This run uses the IHP SG13G2 PDK with a modified .lib file. The gates' delay, capacitance and power values were changed, so the results differ from those of the original IHP SG13G2. The other PDK files (.lef, .gds, wire RC) are unchanged.

## config.mk

```make
export PLATFORM = ihp-sg13g2
export DESIGN_NAME = conv_addr_gen
export DESIGN_NICKNAME = d
export VERILOG_FILES = /design/src/rtl/conv_pkg.sv /design/src/rtl/conv_addr_gen_win_counter.sv /design/src/rtl/conv_addr_gen.sv
export SDC_FILE = /design/constraint.sdc
export NUM_CORES = 1
export LEC_CHECK = 0
export ABC_AREA = 1
export ABC_CLOCK_PERIOD_IN_PS = 1900
export BUFFER_PORTS_ARGS = -buffer_cell sg13g2_buf_2
export CAP_MARGIN = 40
export CORE_ASPECT_RATIO = 0.8
export CORE_MARGIN = 25
export CORE_UTILIZATION = 30
export DETAILED_ROUTE_END_ITERATION = 10
export LIB_FILES = /design/modified/sg13g2_stdcell_typ_1p20V_25C.lib
export PLACE_DENSITY = 0.59
export SYNTH_ARGS = -nofsm -noshare
export SYNTH_HDL_FRONTEND = slang
export SYNTH_SLANG_ARGS = --single-unit
```

## constraint.sdc

```tcl
create_clock -name clk -period 1.9 [get_ports clk]
set_clock_uncertainty 0.15 [all_clocks]
set_input_delay 0.095 -clock clk [delete_from_list [all_inputs] [get_ports clk]]
set_output_delay 0.095 -clock clk [all_outputs]
set_load 0.01 [all_outputs]
```

## src/rtl/conv_pkg.sv

```systemverilog
// Shared definitions for the convolution datapath blocks (address generator,
// MAC, line buffer): FSM state encoding, output-dimension helper, parameter
// legality check and counter-width helper.
package conv_pkg;

    typedef enum logic [1:0] {
        IDLE = 2'd0,
        RUN  = 2'd1,
        DONE = 2'd2
    } state_e;

    // Number of window positions along one axis in "valid" mode; any
    // remainder pixels that do not fit a full stride are dropped.
    function automatic int out_dim(input int img, input int k, input int stride);
        return (img - k) / stride + 1;
    endfunction

    // Width needed to count 0..max_val, never narrower than one bit.
    function automatic int cnt_w(input int max_val);
        return (max_val < 1) ? 1 : $clog2(max_val + 1);
    endfunction

    function automatic bit params_ok(input int img_w, input int img_h, input int k,
                                     input int stride, input int addr_w);
        longint pix;
        pix = longint'(img_w) * longint'(img_h);
        return (k >= 1) && (k <= 15) && (stride >= 1) && (stride <= k) &&
               (img_w >= k) && (img_h >= k) && (addr_w >= 1) && (addr_w <= 60) &&
               ((pix - 64'd1) < (64'd1 << addr_w));
    endfunction

endpackage

```

## src/rtl/conv_addr_gen_win_counter.sv

```systemverilog
// win_counter: wrap counter 0..MAX_VAL used for each loop level of the window walk.
// Latency: count updates on the clock after en_i; wrap_o is combinational (en_i at max).
// Backpressure: none of its own; the caller gates en_i with the handshake.
// Ports: clk/rst (sync, active-high), clr_i forces zero, en_i advances,
//        cnt_o current count, wrap_o pulses with the enable that rolls max -> 0.
module win_counter import conv_pkg::*; #(
    parameter int MAX_VAL = 2,
    parameter int CW      = cnt_w(MAX_VAL)
) (
    input  logic          clk,
    input  logic          rst,
    input  logic          clr_i,
    input  logic          en_i,
    output logic [CW-1:0] cnt_o,
    output logic          wrap_o
);

    localparam logic [CW-1:0] MAX_C = CW'(MAX_VAL);

    logic [CW-1:0] cnt_q, cnt_d;

    assign cnt_o  = cnt_q;
    assign wrap_o = en_i && (cnt_q == MAX_C);

    always_comb begin
        cnt_d = cnt_q;
        if (clr_i) begin
            cnt_d = '0;
        end else if (en_i) begin
            cnt_d = (cnt_q == MAX_C) ? '0 : cnt_q + 1'b1;
        end
    end

    always_ff @(posedge clk) begin
        if (rst) begin
            cnt_q <= '0;
        end else begin
            cnt_q <= cnt_d;
        end
    end

endmodule

```

## src/rtl/conv_addr_gen.sv

```systemverilog
// conv_addr_gen: walks every output pixel and kernel tap, emitting image/kernel/output addresses.
// Latency: first tuple valid the cycle after start; one tuple per cycle while ready is high.
// Backpressure: tuple advances only on valid&ready; ready low freezes every output.
// Ports: clk, rst (sync active-high), start pulse, ready in; valid, imAddr, kAddr,
//        filtAddr, firstTap, lastTap, busy, done out.
// Optional feature macro CONV_PAD_EN: "same" zero padding, stride forced to 1,
//        adds output pad (tap lies outside the image; imAddr then reads 0).
module conv_addr_gen import conv_pkg::*; #(
    parameter int IMG_W    = 256,
    parameter int IMG_H    = 256,
    parameter int KER_SIZE = 3,
    parameter int STRIDE   = 1,
    parameter int ADDR_W   = 16
) (
    input  logic              clk,
    input  logic              rst,
    input  logic              start,
    input  logic              ready,
    output logic              valid,
    output logic [ADDR_W-1:0] imAddr,
    output logic [ADDR_W-1:0] kAddr,
    output logic [ADDR_W-1:0] filtAddr,
    output logic              firstTap,
    output logic              lastTap,
    output logic              busy,
`ifdef CONV_PAD_EN
    output logic              pad,
`endif
    output logic              done
);

`ifdef CONV_PAD_EN
    localparam int PAD   = (KER_SIZE - 1) / 2;
    localparam int STEP  = 1;
    localparam int OUT_W = IMG_W;
    localparam int OUT_H = IMG_H;
`else
    localparam int PAD   = 0;
    localparam int STEP  = STRIDE;
    localparam int OUT_W = out_dim(IMG_W, KER_SIZE, STRIDE);
    localparam int OUT_H = out_dim(IMG_H, KER_SIZE, STRIDE);
`endif

    if (!params_ok(IMG_W, IMG_H, KER_SIZE, STRIDE, ADDR_W)) begin : g_bad_params
        $error("conv_addr_gen: illegal IMG_W/IMG_H/KER_SIZE/STRIDE/ADDR_W combination");
    end

    // Running bases are signed and two bits wider than the address so that
    // negative padding offsets and the overhang past the last row stay exact.
    localparam int SW = ADDR_W + 2;
    localparam int KW = cnt_w(KER_SIZE - 1);
    localparam int CW = cnt_w(OUT_W - 1);
    localparam int RW = cnt_w(OUT_H - 1);

    localparam logic signed [SW-1:0] ROW_INIT = SW'(-PAD * IMG_W);
    localparam logic signed [SW-1:0] COL_INIT = SW'(-PAD);
    localparam logic signed [SW-1:0] ROW_STEP = SW'(STEP * IMG_W);
    localparam logic signed [SW-1:0] COL_STEP = SW'(STEP);
    // Moving from tap (kr, K-1) to (kr+1, 0): down one image row, back K-1 columns.
    localparam logic signed [SW-1:0] TAP_ROW  = SW'(IMG_W - (KER_SIZE - 1));
    localparam logic [KW-1:0]        KMAX     = KW'(KER_SIZE - 1);

    state_e state_q, state_d;
    logic   run, adv, clr;
    logic   kc_wrap, kr_wrap, c_wrap, r_wrap;
    logic [KW-1:0] kc, kr;
    logic [CW-1:0] c_cnt;
    logic [RW-1:0] r_cnt;

    logic signed [SW-1:0] row_base_q, row_base_d;   // (r*STEP - PAD) * IMG_W
    logic signed [SW-1:0] col_pos_q,  col_pos_d;    //  c*STEP - PAD
    logic signed [SW-1:0] tap_off_q,  tap_off_d;    //  kr*IMG_W + kc
    logic [ADDR_W-1:0]    kaddr_q,    kaddr_d;
    logic [ADDR_W-1:0]    filt_q,     filt_d;

    assign run = (state_q == RUN);
    assign adv = run && ready;
    assign clr = !run;

    win_counter #(.MAX_VAL(KER_SIZE - 1), .CW(KW)) u_kc (
        .clk(clk), .rst(rst), .clr_i(clr), .en_i(adv),     .cnt_o(kc),    .wrap_o(kc_wrap));
    win_counter #(.MAX_VAL(KER_SIZE - 1), .CW(KW)) u_kr (
        .clk(clk), .rst(rst), .clr_i(clr), .en_i(kc_wrap), .cnt_o(kr),    .wrap_o(kr_wrap));
    win_counter #(.MAX_VAL(OUT_W - 1),    .CW(CW)) u_c (
        .clk(clk), .rst(rst), .clr_i(clr), .en_i(kr_wrap), .cnt_o(c_cnt), .wrap_o(c_wrap));
    win_counter #(.MAX_VAL(OUT_H - 1),    .CW(RW)) u_r (
        .clk(clk), .rst(rst), .clr_i(clr), .en_i(c_wrap),  .cnt_o(r_cnt), .wrap_o(r_wrap));

    // Pixel position is carried by the running bases; the c/r counts only
    // feed the wrap chain.
    logic unused_pos;
    assign unused_pos = ^{c_cnt, r_cnt};

`ifdef CONV_PAD_EN
    logic signed [SW-1:0] row_pos_q, row_pos_d;     //  r - PAD
    logic signed [SW-1:0] tap_x, tap_y;
    logic                 outside;

    assign tap_x   = col_pos_q + $signed({{(SW-KW){1'b0}}, kc});
    assign tap_y   = row_pos_q + $signed({{(SW-KW){1'b0}}, kr});
    assign outside = (tap_x < 0) || (tap_x >= SW'(IMG_W)) ||
                     (tap_y < 0) || (tap_y >= SW'(IMG_H));
    assign pad     = run && outside;

    always_comb begin
        row_pos_d = row_pos_q;
        if (clr || (adv && r_wrap)) begin
            row_pos_d = COL_INIT;
        end else if (adv && c_wrap) begin
            row_pos_d = row_pos_q + COL_STEP;
        end
    end

    always_ff @(posedge clk) begin
        if (rst) row_pos_q <= COL_INIT;
        else     row_pos_q <= row_pos_d;
    end
`endif

    // FSM next state and outputs.
    always_comb begin
        state_d  = state_q;
        valid    = 1'b0;
        busy     = 1'b0;
        done     = 1'b0;
        firstTap = 1'b0;
        lastTap  = 1'b0;
        imAddr   = '0;
        kAddr    = '0;
        filtAddr = '0;
        unique case (state_q)
            IDLE: begin
                if (start) state_d = RUN;
            end
            RUN: begin
                valid    = 1'b1;
                busy     = 1'b1;
                firstTap = (kc == '0) && (kr == '0);
                lastTap  = (kc == KMAX) && (kr == KMAX);
                imAddr   = ADDR_W'(row_base_q + col_pos_q + tap_off_q);
`ifdef CONV_PAD_EN
                if (outside) imAddr = '0;
`endif
                kAddr    = kaddr_q;
                filtAddr = filt_q;
                if (adv && r_wrap) state_d = DONE;
            end
            DONE: begin
                done    = 1'b1;
                state_d = IDLE;
            end
            default: state_d = IDLE;
        endcase
    end

    // Running address bases; the wrap flags are already qualified by adv.
    always_comb begin
        row_base_d = row_base_q;
        col_pos_d  = col_pos_q;
        tap_off_d  = tap_off_q;
        kaddr_d    = kaddr_q;
        filt_d     = filt_q;
        if (clr) begin
            row_base_d = ROW_INIT;
            col_pos_d  = COL_INIT;
            tap_off_d  = '0;
            kaddr_d    = '0;
            filt_d     = '0;
        end else if (adv) begin
            if (kr_wrap)      tap_off_d = '0;
            else if (kc_wrap) tap_off_d = tap_off_q + TAP_ROW;
            else              tap_off_d = tap_off_q + 1'b1;
            kaddr_d = kr_wrap ? '0 : kaddr_q + 1'b1;
            if (c_wrap)       col_pos_d = COL_INIT;
            else if (kr_wrap) col_pos_d = col_pos_q + COL_STEP;
            if (r_wrap)       row_base_d = ROW_INIT;
            else if (c_wrap)  row_base_d = row_base_q + ROW_STEP;
            if (kr_wrap)      filt_d = filt_q + 1'b1;
        end
    end

    always_ff @(posedge clk) begin
        if (rst) begin
            state_q    <= IDLE;
            row_base_q <= ROW_INIT;
            col_pos_q  <= COL_INIT;
            tap_off_q  <= '0;
            kaddr_q    <= '0;
            filt_q     <= '0;
        end else begin
            state_q    <= state_d;
            row_base_q <= row_base_d;
            col_pos_q  <= col_pos_d;
            tap_off_q  <= tap_off_d;
            kaddr_q    <= kaddr_d;
            filt_q     <= filt_d;
        end
    end

endmodule
```

## ihp-sg13g2_excerpts/config.mk

```make
# From ihp-sg13g2/config.mk (excerpt)
# A value set with ?= is a default, which the design's own settings replace.
export DONT_USE_CELLS += \
sg13g2_lgcp_1 \
sg13g2_sighold \
sg13g2_slgcp_1 \
sg13g2_dfrbp_2
export MIN_ROUTING_LAYER    ?= Metal2
export MAX_ROUTING_LAYER    ?= Metal5
```

## ihp-sg13g2_excerpts/tech.lef

```lef
# From ihp-sg13g2/lef/sg13g2_tech.lef (excerpt)
LAYER Metal1
  TYPE ROUTING ;
  DIRECTION HORIZONTAL ;
  PITCH 0.42 ;
  WIDTH 0.16 ;
END Metal1
LAYER Metal2
  TYPE ROUTING ;
  DIRECTION VERTICAL ;
  PITCH 0.48 ;
  WIDTH 0.20 ;
END Metal2
LAYER Metal3
  TYPE ROUTING ;
  DIRECTION HORIZONTAL ;
  PITCH 0.42 ;
  WIDTH 0.20 ;
END Metal3
LAYER Metal4
  TYPE ROUTING ;
  DIRECTION VERTICAL ;
  PITCH 0.48 ;
  WIDTH 0.20 ;
END Metal4
LAYER Metal5
  TYPE ROUTING ;
  DIRECTION HORIZONTAL ;
  PITCH 0.42 ;
  WIDTH 0.20 ;
END Metal5
# From ihp-sg13g2/lef/sg13g2_stdcell.lef (excerpt)
SITE CoreSite
  CLASS CORE ;
  SIZE 0.48 BY 3.78 ;
END CoreSite
```

## ihp-sg13g2_excerpts/setRC.tcl

```tcl
# From ihp-sg13g2/setRC.tcl (excerpt)
# Resistance in kohm and capacitance in pF, per um of wire. Final timing uses extracted values instead.
set_layer_rc -layer Metal2 -resistance 2.53519E-03 -capacitance 1.69121E-04
set_layer_rc -layer Metal3 -resistance 1.54329E-03 -capacitance 1.82832E-04
set_layer_rc -layer Metal4 -resistance 6.31424E-04 -capacitance 1.66454E-04
set_layer_rc -layer Metal5 -resistance 6.84051E-04 -capacitance 8.57431E-05
set_wire_rc -signal -resistance 2.07259E-03 -capacitance 1.73072E-04
set_wire_rc -clock -resistance 2.48603E-03 -capacitance 1.44812E-04
```

## ihp-sg13g2_excerpts/modified/cells.lib

```liberty
/* modified .lib (not the original values) */
/* An excerpt, not the whole library; the values are the modified ones that the flow read. Cells:
   for some kinds of gate, the type with the most total area after synthesis (run 1). Some cells of
   the worst setup path after layout (run 1) are included. Delay tables are given for some arcs of
   that path, cut to the rows and columns near its slews and loads. The other tables are samples,
   cut to their first index points. Everything else is left out. */
/* /design/modified/sg13g2_stdcell_typ_1p20V_25C.lib (modified) */
library (sg13g2_stdcell_typ_1p20V_25C) {
  delay_model : table_lookup;
  capacitive_load_unit (1,pf);
  leakage_power_unit : "1pW";
  time_unit : "1ns";
  voltage_unit : "1V";
  nom_voltage : 1.2;
  power_lut_template (POWER_7x7ds1) {
    variable_1 : input_transition_time;
    variable_2 : total_output_net_capacitance;
  }
  lu_table_template (TIMING_DELAY_7x7ds1) {
    variable_1 : input_net_transition;
    variable_2 : total_output_net_capacitance;
  }
  power_lut_template (passive_POWER_7x1ds1) {
    variable_1 : input_transition_time;
  }
  cell (sg13g2_a21oi_1) {
    area : 9.072;
    cell_leakage_power : 64.1071;
    pin (Y) {
      direction : "output";
      function : "!((A1*A2)+B1)";
      max_capacitance : 0.3;
    }
    pin (A1) {
      direction : "input";
      capacitance : 0.00325503;
    }
    pin (A2) {
      direction : "input";
      capacitance : 0.00329345;
    }
    pin (B1) {
      direction : "input";
      capacitance : 0.00310855;
    }
  }
  cell (sg13g2_a21oi_2) {
    area : 14.5152;
    pin (Y) {
      direction : "output";
      function : "!((A1*A2)+B1)";
      max_capacitance : 0.6;
      timing () {
        related_pin : "A1";
        timing_sense : negative_unate;
        timing_type : combinational;
        cell_fall (TIMING_DELAY_7x7ds1) {
          index_1 ("0.0186, 0.0966");
          index_2 ("0.001, 0.0468, 0.078");
          values ( \
            "0.0314022, 0.116257, 0.172108", \
            "0.0554398, 0.152824, 0.209076" \
          );
        }
      }
    }
    pin (A1) {
      direction : "input";
      capacitance : 0.00627808;
    }
    pin (A2) {
      direction : "input";
      capacitance : 0.0065667;
    }
    pin (B1) {
      direction : "input";
      capacitance : 0.00609132;
    }
  }
  cell (sg13g2_and2_1) {
    area : 9.072;
    cell_leakage_power : 112.84;
    pin (X) {
      direction : "output";
      function : "(A*B)";
      max_capacitance : 0.3;
      timing () {
        related_pin : "A";
        timing_sense : positive_unate;
        timing_type : combinational;
        cell_rise (TIMING_DELAY_7x7ds1) {
          index_1 ("0.0186, 0.0966, 0.174");
          index_2 ("0.001, 0.0234");
          values ( \
            "0.0742532, 0.151292", \
            "0.110306, 0.188434", \
            "0.133964, 0.213018" \
          );
        }
      }
    }
    pin (A) {
      direction : "input";
      capacitance : 0.00269511;
    }
    pin (B) {
      direction : "input";
      capacitance : 0.00268829;
    }
  }
  cell (sg13g2_buf_1) {
    area : 7.2576;
    cell_leakage_power : 54.0553;
    pin (X) {
      direction : "output";
      function : "A";
      max_capacitance : 0.3;
    }
    pin (A) {
      direction : "input";
      capacitance : 0.00208232;
    }
  }
  cell (sg13g2_buf_2) {
    area : 9.072;
    pin (X) {
      direction : "output";
      function : "A";
      max_capacitance : 0.6;
      timing () {
        related_pin : "A";
        timing_sense : positive_unate;
        timing_type : combinational;
        cell_fall (TIMING_DELAY_7x7ds1) {
          index_1 ("0.0186, 0.0966");
          index_2 ("0.001, 0.0468");
          values ( \
            "0.0854668, 0.171595", \
            "0.13626, 0.224209" \
          );
        }
      }
    }
    pin (A) {
      direction : "input";
      capacitance : 0.00240972;
    }
  }
  cell (sg13g2_dfrbpq_1) {
    area : 48.9888;
    cell_leakage_power : 331.835;
    pin (Q) {
      direction : "output";
      function : "IQ";
      max_capacitance : 0.3;
    }
    pin (CLK) {
      direction : "input";
      capacitance : 0.00324053;
      internal_power () {
        rise_power (passive_POWER_7x1ds1) {
          index_1 ("0.0186, 0.0966, 0.174");
          values ( \
            "0.0121515, 0.0117266, 0.0117556" \
          );
        }
      }
    }
    pin (D) {
      direction : "input";
      capacitance : 0.00166096;
    }
    pin (RESET_B) {
      direction : "input";
      capacitance : 0.00595139;
    }
    ff (IQ,IQN) {
      clear : "RESET_B'";
      clocked_on : "CLK";
      next_state : "D";
    }
  }
  cell (sg13g2_dfrbpq_2) {
    area : 50.8032;
    pin (Q) {
      direction : "output";
      function : "IQ";
      max_capacitance : 0.6;
      timing () {
        related_pin : "CLK";
        timing_sense : non_unate;
        timing_type : rising_edge;
        cell_rise (TIMING_DELAY_7x7ds1) {
          index_1 ("0.0186, 0.0966");
          index_2 ("0.001, 0.0468");
          values ( \
            "0.154081, 0.220105", \
            "0.188626, 0.254642" \
          );
        }
      }
    }
    pin (CLK) {
      direction : "input";
      capacitance : 0.0032515;
    }
    pin (D) {
      direction : "input";
      capacitance : 0.00166524;
    }
    pin (RESET_B) {
      direction : "input";
      capacitance : 0.00600294;
    }
    ff (IQ,IQN) {
      clear : "RESET_B'";
      clocked_on : "CLK";
      next_state : "D";
    }
  }
  cell (sg13g2_inv_1) {
    area : 5.4432;
    cell_leakage_power : 59.853;
    pin (Y) {
      direction : "output";
      function : "!(A)";
      max_capacitance : 0.3;
      timing () {
        related_pin : "A";
        timing_sense : negative_unate;
        timing_type : combinational;
        cell_fall (TIMING_DELAY_7x7ds1) {
          index_1 ("0.0186, 0.0966");
          index_2 ("0.001, 0.0234");
          values ( \
            "0.0228664, 0.0829704", \
            "0.0456368, 0.135527" \
          );
        }
      }
      internal_power () {
        related_pin : "A";
        rise_power (POWER_7x7ds1) {
          index_1 ("0.0186, 0.0966");
          index_2 ("0.001, 0.0234");
          values ( \
            "0.0020498, 0.00263592", \
            "0.00204919, 0.00230965" \
          );
        }
      }
    }
    pin (A) {
      direction : "input";
      capacitance : 0.00249468;
    }
  }
  cell (sg13g2_nand2_1) {
    area : 7.2576;
    cell_leakage_power : 35.7481;
    pin (Y) {
      direction : "output";
      function : "!(A*B)";
      max_capacitance : 0.3;
      timing () {
        related_pin : "A";
        timing_sense : negative_unate;
        timing_type : combinational;
        cell_rise (TIMING_DELAY_7x7ds1) {
          index_1 ("0.0186, 0.0966");
          index_2 ("0.001, 0.0234, 0.039");
          values ( \
            "0.0195375, 0.0746999, 0.111883", \
            "0.0375868, 0.111381, 0.14989" \
          );
        }
      }
      internal_power () {
        related_pin : "B";
        rise_power (POWER_7x7ds1) {
          index_1 ("0.0186, 0.0966");
          index_2 ("0.001, 0.0234, 0.039");
          values ( \
            "0.00243605, 0.0026203, 0.00258948", \
            "0.00224554, 0.0024503, 0.00245679" \
          );
        }
      }
    }
    pin (A) {
      direction : "input";
      capacitance : 0.00337654;
    }
    pin (B) {
      direction : "input";
      capacitance : 0.0034844;
    }
  }
  cell (sg13g2_nand3_1) {
    area : 9.072;
    pin (Y) {
      direction : "output";
      function : "!(A*B*C)";
      max_capacitance : 0.3;
      timing () {
        related_pin : "A";
        timing_sense : negative_unate;
        timing_type : combinational;
        cell_rise (TIMING_DELAY_7x7ds1) {
          index_1 ("0.0186, 0.0966, 0.174");
          index_2 ("0.001, 0.0234, 0.039");
          values ( \
            "0.022032, 0.076873, 0.114058", \
            "0.042393, 0.113836, 0.152217", \
            "0.0524965, 0.14321, 0.186014" \
          );
        }
      }
    }
    pin (A) {
      direction : "input";
      capacitance : 0.00336933;
    }
    pin (B) {
      direction : "input";
      capacitance : 0.0035211;
    }
    pin (C) {
      direction : "input";
      capacitance : 0.00348563;
    }
  }
  cell (sg13g2_nor2_1) {
    area : 7.2576;
    cell_leakage_power : 63.8511;
    pin (Y) {
      direction : "output";
      function : "!(A+B)";
      max_capacitance : 0.3;
      timing () {
        related_pin : "A";
        timing_sense : negative_unate;
        timing_type : combinational;
        cell_rise (TIMING_DELAY_7x7ds1) {
          index_1 ("0.0186, 0.0966");
          index_2 ("0.001, 0.0234, 0.039");
          values ( \
            "0.0574686, 0.236896, 0.359894", \
            "0.0898865, 0.279535, 0.402946" \
          );
        }
      }
    }
    pin (A) {
      direction : "input";
      capacitance : 0.00337515;
    }
    pin (B) {
      direction : "input";
      capacitance : 0.00324016;
    }
  }
  cell (sg13g2_o21ai_1) {
    area : 9.072;
    cell_leakage_power : 92.4472;
    pin (Y) {
      direction : "output";
      function : "!((A1+A2)*B1)";
      max_capacitance : 0.3;
      timing () {
        related_pin : "A1";
        timing_sense : negative_unate;
        timing_type : combinational;
        cell_rise (TIMING_DELAY_7x7ds1) {
          index_1 ("0.0186, 0.0966, 0.174");
          index_2 ("0.001, 0.0234");
          values ( \
            "0.0955833, 0.319787", \
            "0.136348, 0.366126", \
            "0.162854, 0.405784" \
          );
        }
      }
    }
    pin (A1) {
      direction : "input";
      capacitance : 0.00293325;
    }
    pin (A2) {
      direction : "input";
      capacitance : 0.00290632;
    }
    pin (B1) {
      direction : "input";
      capacitance : 0.00279238;
    }
  }
  cell (sg13g2_or2_1) {
    area : 9.072;
    cell_leakage_power : 65.4901;
    pin (X) {
      direction : "output";
      function : "(A+B)";
      max_capacitance : 0.3;
      timing () {
        related_pin : "A";
        timing_sense : positive_unate;
        timing_type : combinational;
        cell_rise (TIMING_DELAY_7x7ds1) {
          index_1 ("0.0186, 0.0966");
          index_2 ("0.001, 0.0234");
          values ( \
            "0.0529847, 0.115001", \
            "0.0879186, 0.150426" \
          );
        }
      }
    }
    pin (A) {
      direction : "input";
      capacitance : 0.00204906;
    }
    pin (B) {
      direction : "input";
      capacitance : 0.00190661;
    }
  }
  cell (sg13g2_tiehi) {
    area : 7.2576;
    cell_leakage_power : 55.1628;
    pin (L_HI) {
      direction : "output";
      function : "1";
    }
  }
  cell (sg13g2_xnor2_1) {
    area : 14.5152;
    cell_leakage_power : 177.238;
    pin (Y) {
      direction : "output";
      function : "!(A^B)";
      max_capacitance : 0.3;
      timing () {
        related_pin : "A";
        timing_sense : non_unate;
        timing_type : combinational;
        cell_rise (TIMING_DELAY_7x7ds1) {
          index_1 ("0.0186, 0.0966");
          index_2 ("0.001, 0.0234");
          values ( \
            "0.0810502, 0.277758", \
            "0.122087, 0.325689" \
          );
        }
      }
    }
    pin (A) {
      direction : "input";
      capacitance : 0.00590288;
    }
    pin (B) {
      direction : "input";
      capacitance : 0.00534273;
    }
  }
}
```

# results with the modified .lib
# Cells and area after synthesis (run 1), for the excerpt's cell types

Instances and area:

| cell type                     | number | area (um2) |
|---|---|---|
| dfrbpq_1                      | 94     | 4604.9 |
| nand2_1                       | 210    | 1524.1 |
| inv_1                         | 202    | 1099.5 |
| a21oi_1                       | 69     | 626.0 |
| nand3_1                       | 65     | 589.7 |
| nor2_1                        | 45     | 326.6 |
| o21ai_1                       | 32     | 290.3 |
| buf_1                         | 24     | 174.2 |
| xnor2_1                       | 11     | 159.7 |
| and2_1                        | 5      | 45.4 |
| or2_1                         | 4      | 36.3 |
| buf_2                         | 2      | 18.1 |
| tiehi                         | 1      | 7.3 |
| types not in the excerpt (15) | 140    | 1451.4 |
| total                         | 904    | 10953.5 |

# Cell delays on the worst setup path of the routed design (run 1)

Loads are pin plus wire capacitance. Wire resistance can move a delay away from a plain table lookup.

Path kind: flip-flop to output port
Launch clock arrival: 0.4160 ns

Arcs:

| cell type | arc    | transitions | input wire delay (ns) | slew at the input (ns) | fanout | load capacitance (pF) | arc delay (ns) | output arrival (ns) |
|---|---|---|---|---|---|---|---|---|
| dfrbpq_2  | CLK->Q | rise->rise  | 0.0000                | 0.0456                 | 2      | 0.0127                | 0.1829         | 0.5989 |
| nand2_2   | B->Y   | rise->fall  | 0.0001                | 0.0363                 | 3      | 0.0145                | 0.0594         | 0.6584 |
| inv_2     | A->Y   | fall->rise  | 0.0002                | 0.0478                 | 2      | 0.0106                | 0.0458         | 0.7043 |
| a21oi_2   | A1->Y  | rise->fall  | 0.0000                | 0.0379                 | 2      | 0.0081                | 0.0510         | 0.7553 |
| inv_1     | A->Y   | fall->rise  | 0.0001                | 0.0394                 | 2      | 0.0084                | 0.0561         | 0.8115 |
| nand3_1   | B->Y   | rise->fall  | 0.0000                | 0.0506                 | 2      | 0.0106                | 0.1060         | 0.9176 |
| nand2_2   | A->Y   | fall->rise  | 0.0001                | 0.0936                 | 2      | 0.0156                | 0.0573         | 0.9750 |
| nand2_2   | A->Y   | rise->fall  | 0.0003                | 0.0456                 | 1      | 0.0070                | 0.0423         | 1.0175 |
| nand2_2   | A->Y   | fall->rise  | 0.0000                | 0.0318                 | 2      | 0.0111                | 0.0336         | 1.0511 |
| nand2_2   | A->Y   | rise->fall  | 0.0002                | 0.0344                 | 1      | 0.0069                | 0.0391         | 1.0904 |
| nand2_2   | A->Y   | fall->rise  | 0.0000                | 0.0301                 | 2      | 0.0110                | 0.0330         | 1.1234 |
| nand2_2   | A->Y   | rise->fall  | 0.0001                | 0.0339                 | 2      | 0.0109                | 0.0468         | 1.1704 |
| nand2_2   | A->Y   | fall->rise  | 0.0000                | 0.0418                 | 2      | 0.0101                | 0.0348         | 1.2052 |
| nand3_1   | C->Y   | rise->fall  | 0.0002                | 0.0495                 | 2      | 0.0116                | 0.1136         | 1.3190 |
| nand2_2   | B->Y   | fall->rise  | 0.0001                | 0.1057                 | 2      | 0.0134                | 0.0635         | 1.3826 |
| nand2_2   | A->Y   | rise->fall  | 0.0002                | 0.0464                 | 2      | 0.0107                | 0.0499         | 1.4327 |
| nand2_2   | A->Y   | fall->rise  | 0.0001                | 0.0407                 | 1      | 0.0079                | 0.0315         | 1.4643 |
| nand2_2   | A->Y   | rise->fall  | 0.0001                | 0.0358                 | 2      | 0.0112                | 0.0480         | 1.5124 |
| nand2_2   | A->Y   | fall->rise  | 0.0001                | 0.0401                 | 3      | 0.0143                | 0.0401         | 1.5526 |
| nand3_1   | A->Y   | rise->fall  | 0.0002                | 0.0370                 | 2      | 0.0105                | 0.0936         | 1.6464 |
| nand2_1   | A->Y   | fall->rise  | 0.0001                | 0.0950                 | 1      | 0.0044                | 0.0484         | 1.6948 |
| nand2_1   | A->Y   | rise->fall  | 0.0000                | 0.0366                 | 1      | 0.0044                | 0.0434         | 1.7383 |
| nand3_1   | A->Y   | fall->rise  | 0.0000                | 0.0542                 | 1      | 0.0052                | 0.0430         | 1.7813 |
| inv_1     | A->Y   | rise->fall  | 0.0001                | 0.0557                 | 1      | 0.0029                | 0.0400         | 1.8214 |
| buf_2     | A->X   | fall->fall  | 0.0000                | 0.0257                 | 1      | 0.0133                | 0.1131         | 1.9345 |

Arrival: 1.9347 ns
Required time: 1.6550 ns
Setup slack: -0.2797 ns

# results with the modified .lib
==> impl_results.md, run 1 <==
- Metal2 Wirelength: 11.6 mm
- Post-Syn Instances: 904
- Largest stage delay on the critical path: 0.18 ns
- Final period util: 115%
- Relative slew slack: 85.6%
- Avg WL per Cell: 17.7 um
- # port buffers: 56
- Num rows: 44
- TritonCTS clock tree: done
- Synthesis Warnings: 1
- GRT overflow: 0
- Synth cell types: 28
- GRT busiest layer: Metal2
- Core Region: 35400 um^2
- First-pass GRT wire length: 34.6 mm
- DIE HEIGHT: 221 um
- Failing checks: max-fanout violations, negative setup slack
- Placed instance count: 1145
- Power Internal: 4100 uW
- Vias: 5970
- Fin. max-slew vios: 0
- Hold Crit Depth: 2
- Starting Density: 30.9%
- R2r startpoint: u_kr.cnt_o[0]$_SDFFE_PP0P_
- DR WL Metal3: 10.4 mm
- Required time of the critical path: 1.65 ns
- Max-fanout violation count: 1
- Final cell count without fillers: 1254
- RSZ-0062 raised after global routing: yes
- DRT antenna net count: 0
- Clk root buf: buf_8
- GRT Util Overall: 4.98%
- Worst VDD drop: 27.7 mV
- Crit Reg-Reg Endpoint: col_pos_q[12]$_SDFFE_PP0P_
- Setup slack after layout: -0.280 ns
- Area growth syn-to-layout: 37.8%
- Full die area: 58200 um^2
- Initial DRC count: 193
- Vias per cell: 4.76
- Vias in the first global route: 6142
- CP Data Arrival Time: 1.93 ns
- Ant diodes: 0
- Sequential power share: 60.0%
- Critical-path maximum fanout: 3
- Leak pwr: 1.20 uW
- R2R Setup Slk: -0.16 ns
- Actual slew at the worst max-slew pin: 0.360 ns
- Tap cells: 0
- Sequential fraction of the synthesis area: 42.0%
- Largest net degree at the start of global routing: 17
- Total power: 4900 uW
- CP cell instances: nand2_2 -> inv_2 -> a21oi_2 -> inv_1 -> nand3_1 -> nand2_2 -> nand2_2 -> nand2_2 -> nand2_2 -> nand2_2 -> nand2_2 -> nand2_2 -> nand3_1 -> nand2_2 -> nand2_2 -> nand2_2 -> nand2_2 -> nand2_2 -> nand3_1 -> nand2_1 -> nand2_1 -> nand3_1 -> inv_1 -> buf_2
- Combinational power share: 4.2%
- Metal3 Usage GRT: 9.19%
- Final nets: 1245
- Max cap viols: 0
- DP Worst Slack: -0.156 ns
- WP buf/inv: 4
- Final setup vio count: 24
- Slowest cell on the critical path: dfrbpq_2
- Layout cell share with drive strength beyond 1: 22.1%
- Critical hold path startpoint: u_c.cnt_o[3]$_SDFFE_PP0P_
- #FFs+latches synth: 94
- CTS H-tree depth: 4
- CP Launch Type: flop
- Initial antenna violation count: 0
- Gpl congestion: 0.493
- Clock sink count: 94
- I/O pin count: 57
- DR DRC count: 0
- Synth Cell Area: 11000 um^2
- Register area: 4640 um^2
- Post-route core utilization: 42.6%
- 1st-pass router iterations: 4
- Die width: 264 um
- Dpl cell area: 12900 um^2
- Sw frac: 16.3%
- Metal4 Use GR: 0%
- WL Metal4: 202 um
- Final hold vios: 0
- Multi-input gate area: 5220 um^2
- Hold path endpoint: u_c.cnt_o[3]$_SDFFE_PP0P_
- Clock Pin Slew Worst Setup and Hold Paths: 0.05 ns
- Worst skew pair latency: 0.42 ns
- Setup crit end kind: output port
- Final WL: 22.2 mm
- Fmax: 0.459 GHz
- Family with the most delay on the worst path: simple AND/OR/NAND/NOR gates
- CTS buffer count: 17
- Worst R2R Path Depth: 21
- Layout fillers: 2302
- Most used cell along the critical path: nand2_2
- Sw Pwr: 796 uW
- Crit Path Category: flop to output port
- Worst Hold Class: flop to flop
- Power Density: 325 nW/um^2
- Design area: 15100 um^2
- Setup crit start: col_pos_q[0]$_SDFFE_PP0P_
- CTS Buffer Depth: 2
- Power share of the clock group: 35.8%
- Metal2 Use GR: 10.8%
- Final HPWL DP: 16.8 mm
- Syn Area/Cell: 12.1 um^2
- Run status: finished, violations left
- Final Critical Period: 2.18 ns
[sequential cells by signal, indices dropped and copies added, names as in the netlist]
signal	cells
col_pos_q	16
filt_q	16
kaddr_q	16
tap_off_q	16
row_base_q	8
u_c.cnt_o	8
u_r.cnt_o	8
state_q	2
u_kc.cnt_o	2
u_kr.cnt_o	2
[layer usage]
layer	vias up	share of wire, %
Metal3	42	47
Metal1	3427	-
Metal4	0	0.91
Metal5	-	0
Metal2	2501	52
[repair_timing]
item / 4_1_cts / 5_1_grt
setup buffers: 60 / 25
hold buffers: 4 / 0
setup endpoints to repair: 45 / 89
endpoints found under the hold margin: 5 / 0
pin swaps: 16 / 33
gates resized for setup: 75 / 114
[worst max-delay path by stage]
stage | to | slack, ns | cells past startpoint
finish | imAddr[15] | -0.28 | 24
global route | imAddr[15] | -0.50 | 23
CTS | imAddr[15] | -0.29 | 25
detailed placement | u_r.cnt_o[7]$_SDFFE_PP0P_ | -0.16 | 21
global placement | u_r.cnt_o[7]$_SDFFE_PP0P_ | -0.04 | 21
floorplan | filt_q[12]$_SDFFE_PP0P_ | -0.17 | 23
[cells by family after synthesis]
| logic type | share of synthesized area, % |
|---|---|
| and+or+nand+nor | 33.4 |
| xor gates and xnor gates | 2.25 |
| AOI/OAI and AO/OA | 8.91 |
| buffers and inverters | 13.4 |
| DFF | 42.0 |
| other | 0.0663 |
[area by class of cell]
class / instances / area share (%)
tie: 94 / 4.52
sequential: 94 / 30.7
multi-input combinational: 565 / 34.6
clock buffer: 32 / 5.78
inverter: 216 / 8.94
timing repair buffer: 253 / 15.5
[worst reg2reg max path, stage delays in order (launching register included)]
cell and delay [ns]:
dfrbpq_2 0.18, inv_4 0.03, nand2_2 0.05, nor2_2 0.10
nand2_2 0.06, nor2_2 0.16, nand3_1 0.14, nor2_2 0.14
nand2_2 0.07, inv_4 0.04, nand2_2 0.04, nor2_2 0.12
nand2_2 0.07, inv_4 0.04, nand2_2 0.05, nor2_2 0.12
nand2_2 0.07, inv_4 0.04, nand2_2 0.06, nor2_2 0.11
inv_2 0.06, a21oi_1 0.06
[power by group through the flow]
| stage | Sequential (uW) | Clock [uW] | Combinational, uW |
|---|---|---|---|
| after floorplan | 2980 | 0 | 107 |
| after global placement | 2980 | 0 | 176 |
| after detailed placement | 2980 | 0 | 177 |
| after CTS | 2940 | 1800 | 188 |
| after global routing | 2940 | 1870 | 229 |
| final | 2940 | 1750 | 204 |
[cells in the final DEF (no fill, tap or decap)]
cell and count:
nor2_2 23, nor3_1 16, dfrbpq_2 17, a21oi_1 63, and2_2 1, nor4_2 2
o21ai_1 32, nand2b_1 33, nand3_1 65, nand2b_2 1, inv_8 2, and2_1 4
nand4_1 17, a22oi_1 2, nand2_1 165, nor2b_2 1, tiehi 94, xor2_1 6
dfrbpq_1 77, xnor2_1 11, nor2_1 33, nor4_1 3, buf_4 5, buf_1 168
buf_8 20, buf_2 72, inv_2 25, or2_1 4, inv_4 19, a21o_1 3
a21oi_2 6, nand2_2 58, nand3b_1 7, dlygate4sd3_1 4, nor3_2 9, inv_1 170
buf_16 16
[synth_stat cells, drive strengths merged]
library cell	number	area [um^2]
a21o	3	38.1
a21oi	69	626
a22oi	2	21.7
and2	5	45.4
buf	28	240
dfrbpq	94	4600
inv	216	1220
nand2	223	1670
nand2b	34	308
nand3	65	590
nand3b	7	88.9
nand4	17	185
nor2	56	446
nor2b	1	9.07
nor3	25	227
nor4	5	54.4
o21ai	32	290
or2	4	36.3
tiehi	1	7.26
xnor2	11	160
xor2	6	87.1
[metrics by stage]
stage	hold WS, ns	TNS, ns
2_1_floorplan	0.0111	-0.552
3_3_place_gp	0.132	-0.153
6_report	0.138	-2.58
4_1_cts	0.138	-1.94
5_1_grt	0.157	-9.64
3_5_place_dp	0.126	-1.15
Note: power is estimated with default switching activity, not from simulation.
==> run 2: changes to the inputs <==
Settings changed: TNS_END_PERCENT set to 30.
# results with the modified .lib
==> run 2 against run 1 <==
  * The flow still finishes with violations (max-fanout violations, negative setup slack)
  * Flip-flop and latch count did not move
  * Die area stayed put
  * Fmax rose by 0.32%
  * Clock power decreased by 5%
  * Cell count down 2.0%
  * Via count down 0.37%
  * Cell area shrank 2.8%
  * Combinational power is 6% lower
  * Highest routed layer unchanged
==> impl_results.md, run 2 (synthesis results as in run 1) <==
- Run status: finished, violations left
- Failing checks: max-fanout violations, negative setup slack
- Worst hold margin: 0.141 ns (+0.00369 ns)
- Max-fanout violation count: 1 (unchanged)
- 1st-pass router iterations: 4 (unchanged)
- First-pass GRT wire length: 34.1 mm (-1.6%)
- Crit Path Category: flop to output port
- Final hold vios: 0 (unchanged)
- CTS Buffer Depth: 2 (unchanged)
- R2R Setup Slk: -0.14 ns (+0.02 ns)
- Final cell count without fillers: 1229 (-2.0%)
- Most frequent cells in the layout: inv_1 (180), nand2_1 (171), buf_1 (156)
- Worst setup path endpoint: imAddr[14]
- GRT Util Overall: 4.92% (-0.054 points)
- Ant diodes: 0 (unchanged)
- Avg WL per Cell: 17.7 um (-0.43%)
- Fmax: 0.460 GHz (+0.32%)
- Actual slew at the worst max-slew pin: 0.371 ns (+0.0110 ns)
- Largest net degree at the start of global routing: 17 (unchanged)
- Initial antenna violation count: 0 (unchanged)
- Total power: 4790 uW (-2.2%)
- GRT overflow: 0 (unchanged)
- Area growth syn-to-layout: 34.0%
- Gpl congestion: 0.493 (+0.10%)
- DR DRC count: 0 (unchanged)
- Setup slack after layout: -0.273 ns (+0.00694 ns)
- Setup crit start: tap_off_q[2]$_SDFFE_PP0P_
- Vias per cell: 4.84 (+1.7%)
- Power Density: 327 nW/um^2 (+0.60%)
- Core Region: 35400 um^2 (unchanged)
- Full die area: 58200 um^2 (unchanged)
- Num rows: 44 (unchanged)
- Clk root buf: buf_8
- Max cap viols: 0 (unchanged)
- Starting Density: 30.9% (unchanged)
- DRT antenna net count: 0 (unchanged)
- Placed instance count: 1151 (+0.52%)
- Final setup vio count: 24 (unchanged)
- CP Data Arrival Time: 1.93 ns (about the same)
- RSZ-0062 raised after global routing: yes
- Clock sink count: 94 (unchanged)
- Fin Setup TNS: -2.21 ns (+0.368 ns)
- CP Launch Type: flop
- DIE HEIGHT: 221 um (unchanged)
- Final nets: 1233 (-0.96%)
- Critical-path maximum fanout: 4 (+1)
- CTS buffer count: 17 (unchanged)
- Vias in the first global route: 5992 (-2.4%)
- Vias: 5948 (-0.37%)
- Final WL: 21.7 mm (-2.4%)
- Tap cells: 0 (unchanged)
- Crit Reg-Reg Endpoint: col_pos_q[11]$_SDFFE_PP0P_
- Final Critical Period: 2.17 ns (-0.00694 ns)
- Worst R2R Path Depth: 22 (+4.8%)
- Final HPWL DP: 16.9 mm (+1.2%)
- Commonest non-fill, non-tap cell in the layout: inv_1
- Leak pwr: 1.22 uW (+1.8%)
- Die width: 264 um (unchanged)
- Clock Pin Slew Worst Setup and Hold Paths: 0.05 ns (about the same)
- Worst Hold Class: flop to flop
- Worst VDD drop: 11.6 mV (-58%)
- TritonCTS clock tree: done
- # port buffers: 56 (unchanged)
- R2r startpoint: u_kr.cnt_o[0]$_SDFFE_PP0P_
- Required time of the critical path: 1.65 ns (about the same)
- Fin. max-slew vios: 0 (unchanged)
- Post-route core utilization: 41.4% (-1.2 points)
- Final period util: 114% (-0.37 points)
- Worst skew pair latency: 0.42 ns (about the same)
- I/O pin count: 57 (unchanged)
- Relative slew slack: 85.2% (-0.44 points)
- Layout cell share with drive strength beyond 1: 19.2% (-2.9 points)
- Setup crit end kind: output port
- Initial DRC count: 168 (-13%)
- CTS H-tree depth: 4 (unchanged)
- Critical hold path startpoint: tap_off_q[13]$_SDFFE_PP0P_
[run 2: cell types whose count changed in the layout (fill, tap and decap cells not counted), moves of 6 or more]
cell,previous run,this run
buf_1,168,156
buf_2,72,66
inv_1,170,180
inv_2,25,18
nand2_1,165,171
nand2_2,58,52
nor2_1,33,39
nor2_2,23,17
[run 2: timing repair]
item                       CTS  global route
hold endpoints to repair     6             0
gates cloned                 0             0
setup endpoints to repair   50            86
gates resized for setup     67            74
setup buffers               46            28
hold buffers                 3             0
pin swaps                   16            26
[run 2: area by class of cell]
type	instances	area, um^2
fillers	2327	20800
multi-input cells	565	5130
flip-flops and latches	94	4630
repair buffers	241	2140
inverters	216	1310
clock buffers	19	778
tie cells	94	682
[run 2: worst max-delay path: stages (launching register included)]
cell	delay, ns
dfrbpq_2	0.19
inv_2	0.05
nand2_1	0.04
nand2_1	0.05
inv_1	0.06
nand3_1	0.13
nand2_2	0.06
nand2_2	0.04
nand2_2	0.03
nand2_2	0.04
nand2_2	0.03
nand2_2	0.04
nand3_1	0.04
nand3_1	0.08
nand2b_1	0.07
nand3_1	0.09
nand2_1	0.05
nand2b_1	0.08
nand2_2	0.05
nand2_2	0.04
nand2_2	0.03
nand3_1	0.05
inv_1	0.04
buf_2	0.12
[run 2: where the power goes]
| part | internal (uW) | switching [uW] |
|---|---|---|
| Combinational | 60.6 | 131 |
| Sequential | 2940 | 2.64 |
| Clock | 1040 | 621 |
[run 2: stage by stage]
step	setup WS [ns]	instance area, um^2
floorplan	-0.175	11600
global placement	-0.0563	12900
detailed placement	-0.109	12900
CTS	-0.306	14300
global route	-0.456	14700
finish	-0.273	14700
[run 2: worst min path at each step]
stage | end | slack, ns | cells after the start
2_1_floorplan | kaddr_q[0]$_SDFFE_PP0P_ | 0.01 | 1
4_1_cts | tap_off_q[13]$_SDFFE_PP0P_ | 0.14 | 2
5_1_grt | col_pos_q[1]$_SDFFE_PP0P_ | 0.16 | 2
3_5_place_dp | tap_off_q[13]$_SDFFE_PP0P_ | 0.13 | 2
3_3_place_gp | tap_off_q[13]$_SDFFE_PP0P_ | 0.13 | 2
6_report | tap_off_q[13]$_SDFFE_PP0P_ | 0.14 | 2
[run 2: layer usage]
metal / part of all wire, % / track usage [%] / vias to the layer above / wire (um)
Metal1: - / - / 3391 / -
Metal2: 50 / 10.5 / 2501 / 10800
Metal3: 49 / 9.29 / 56 / 10600
Metal4: 1.1 / 0 / 0 / 244
Metal5: 0 / 0 / - / 0
==> run 3: changes to the inputs <==
Settings changed: ABC_AREA 1 to not set, HOLD_SLACK_MARGIN set to 0.08.
# results with the modified .lib
==> run 3 against run 2 <==
  * Critical path depth shrank 12
  * Fmax shrank 21%
  * Via count shrank 10%
  * Register-to-register slack lost 0.12 ns
  * The flow still finishes with violations (max-fanout violations, negative setup slack)
  * Count of clock-buffer cells in the layout is the same
  * Sequential power is essentially flat
  * Area after synthesis is essentially flat
  * Total power shrank 1.2%
  * Hold slack lost 0.030 ns
  * Clock power is essentially flat
  * Critical path type unchanged
  * Non-clock buffer count grew 33
  * Largest cell class unchanged
  * Cell area shrank 0.33%
==> impl_results.md, run 3 <==
- Final nets: 1078 (-13%)
- 1st-pass router iterations: 4 (unchanged)
- Multi-input gate area: 5850 um^2 (+14%)
- Final HPWL DP: 16.6 mm (-2.1%)
- Initial DRC count: 211 (+26%)
- Final WL: 21.2 mm (-2.2%)
- Clock Pin Slew Worst Setup and Hold Paths: 0.05 ns (about the same)
- Vias in the first global route: 5707 (-4.8%)
- Final hold vios: 0 (unchanged)
- R2R Setup Slk: -0.26 ns (-0.12 ns)
- Hold Crit Depth: 6 (+4)
- Layout cell share with drive strength beyond 1: 17.1% (-2.1 points)
- DR DRC count: 0 (unchanged)
- Run status: finished, violations left
- Setup slack after layout: -0.836 ns (-0.563 ns)
- # port buffers: 56 (unchanged)
- Full die area: 58200 um^2 (about the same)
- Syn Area/Cell: 14.6 um^2 (+20%)
- Final period util: 144% (+30 points)
- Synth cell types: 35 (+25%)
- TritonCTS clock tree: done
- GRT Util Overall: 4.96% (+0.043 points)
- Max-fanout violation count: 1 (unchanged)
- Power Density: 324 nW/um^2 (-0.86%)
- I/O pin count: 57 (unchanged)
- Power Internal: 4020 uW (-0.44%)
- Worst R2R Path Depth: 11 (-50%)
- R2r startpoint: u_kc.cnt_o[1]$_SDFFE_PP0P_
- Area growth syn-to-layout: 33.5%
- Setup crit start: tap_off_q[5]$_SDFFE_PP0P_
- Synth area leader: dfrbpq_1
- Fmax: 0.365 GHz (-21%)
- CTS H-tree depth: 4 (unchanged)
- Largest net degree at the start of global routing: 17 (unchanged)
- Worst VDD drop: 4.46 mV (-62%)
- Combinational power share: 2.8% (-1.2 points)
- Clk root buf: buf_8
- Tap cells: 0 (unchanged)
- #FFs+latches synth: 94 (unchanged)
- Max cap viols: 0 (unchanged)
- Metal2 Use GR: 10.8% (+0.33 points)
- Sw Pwr: 716 uW (-5.2%)
- Crit Reg-Reg Endpoint: col_pos_q[15]$_SDFFE_PP0P_
- Power share of the clock group: 35.1% (+0.5 points)
- Num rows: 44 (unchanged)
- First-pass GRT wire length: 34.0 mm (-0.23%)
- Worst setup path endpoint: imAddr[11]
- Actual slew at the worst max-slew pin: 0.413 ns (+0.0415 ns)
- Crit Path Category: flop to output port
- Relative slew slack: 83.5% (-1.7 points)
- DRT antenna net count: 0 (unchanged)
- Final Critical Period: 2.74 ns (+0.563 ns)
- Sequential power share: 62.0% (+0.6 points)
- Vias: 5338 (-10%)
- CP Launch Type: flop
- Most common cell in the netlist: nor2_1
- Sw frac: 15.1% (-0.64 points)
- Share of the synthesized area in the top cell type: 42.0% (about the same)
- CTS buffer count: 17 (unchanged)
- Initial antenna violation count: 0 (unchanged)
- Metal4 Use GR: 0% (unchanged)
- Final setup vio count: 28 (+17%)
- Worst skew pair latency: 0.42 ns (about the same)
- Core Region: 35400 um^2 (unchanged)
- Commonest non-fill, non-tap cell in the layout: buf_1
- Sequential fraction of the synthesis area: 42.0% (about the same)
- DP Worst Slack: -0.412 ns (-0.303 ns)
- Die width: 264 um (about the same)
- Starting Density: 30.9% (about the same)
- Critical-path maximum fanout: 4 (unchanged)
- Synth Flop Type: dfrbpq_1
- Gpl congestion: 0.498 (+0.91%)
- CTS Buffer Depth: 2 (unchanged)
- Required time of the critical path: 1.65 ns (about the same)
- Fin. max-slew vios: 0 (unchanged)
- Vias per cell: 4.97 (+2.7%)
- Post-route core utilization: 41.3% (-0.14 points)
- Synthesis Warnings: 1 (unchanged)
- Register area: 4630 um^2 (-0.12%)
- CP Data Arrival Time: 2.49 ns (+0.56 ns)
- Setup crit end kind: output port
- Ant diodes: 0 (unchanged)
- Synth Cell Area: 11000 um^2 (about the same)
- Metal3 Usage GRT: 9.19% (-0.11 points)
- GRT overflow: 0 (unchanged)
- DIE HEIGHT: 221 um (about the same)
- Post-Syn Instances: 752 (-17%)
- Fin Setup TNS: -7.42 ns (-5.21 ns)
- Clock sink count: 94 (unchanged)
- Leak pwr: 1.24 uW (+1.5%)
- Layout fillers: 2256 (-3.1%)
- Worst Hold Class: primary input to flop
- Avg WL per Cell: 19.7 um (+12%)
- Most frequent cells in the layout: buf_1 (162), nor2_1 (137), tiehi (94)
- Synth top cells by count: nor2_1 (150), dfrbpq_1 (94), nand2_1 (68), xnor2_1 (65), xor2_1 (53)
- RSZ-0062 raised after global routing: yes
- GRT busiest layer: Metal2
- Failing checks: max-fanout violations, negative setup slack
- Synth area leaders: dfrbpq_1 (42%), nor2_1 (9.9%), xnor2_1 (8.6%)
## run 3: kinds of logic (layout without fill, tap and decap cells)
logic type	after synthesis	after routing	share of synthesized area, %
AO/OA/AOI/OAI	84	84	7.57
XOR/XNOR	118	118	15.6
buffers and inverters	81	310	5.80
flip-flops	94	94	42.0
multiplexers	4	4	0.662
other	1	94	0.0662
AND/OR/NAND/NOR	370	370	28.2
## run 3: power by group through the flow
stage | Clock [uW] | Combinational, uW | Sequential [uW]
after global placement | 0 | 118 | 2980
after floorplan | 0 | 73.5 | 2980
after global routing | 1790 | 154 | 2940
after CTS | 1710 | 131 | 2940
final | 1660 | 135 | 2940
after detailed placement | 0 | 118 | 2980
## run 3: worst min path at each step
stage,start,to,slack (ns)
after floorplan,rst,state_q[0]$_SDFFE_PP0P_,0.01
after global placement,rst,state_q[0]$_SDFFE_PP0P_,0.12
after detailed placement,rst,state_q[0]$_SDFFE_PP0P_,0.12
after CTS,ready,kaddr_q[0]$_SDFFE_PP0P_,0.08
after global routing,ready,kaddr_q[0]$_SDFFE_PP0P_,0.13
final,ready,u_kc.cnt_o[1]$_SDFFE_PP0P_,0.11
## run 3: cell type report
cell class	count	share of cell area, %
clock buffers	19	5.32
inverters	17	0.682
multi-input cells	576	40.0
flip-flops and latches	94	31.6
tie cells	94	4.66
repair buffers	274	17.7
## run 3: per-stage QoR
stage,total power (uW),instance area [um^2],hold slack [ns],cells
2_1_floorplan,3050,11700,0.0106,845
3_3_place_gp,3100,13200,0.122,1029
3_5_place_dp,3100,13200,0.116,1029
4_1_cts,4780,14300,0.0839,1059
5_1_grt,4880,14600,0.129,1074
6_report,4740,14600,0.111,1074
## run 3: critical path: stages (launching register included)
cell and delay (ns):
dfrbpq_2 0.18, or2_1 0.12, a221oi_1 0.19, nor3_2 0.10, o21ai_1 0.33, a21oi_1 0.21, nor2_2 0.19, mux2_1 0.23
o21ai_1 0.08, xor2_1 0.23, nor2_2 0.07, buf_2 0.14
## run 3: timing repair
action,in CTS,in global routing
setup buffers,9,21
endpoints found under the hold margin,11,0
resized for setup,57,55
endpoints found under the setup margin,130,83
hold buffers,3,0
pin swaps,26,23
## run 3: per-layer routing
| metal | part of all wire [%] | routed length, um |
|---|---|---|
| Metal3 | 49 | 10400 |
| Metal4 | 0.87 | 185 |
| Metal5 | 0 | 0 |
| Metal2 | 50 | 10600 |
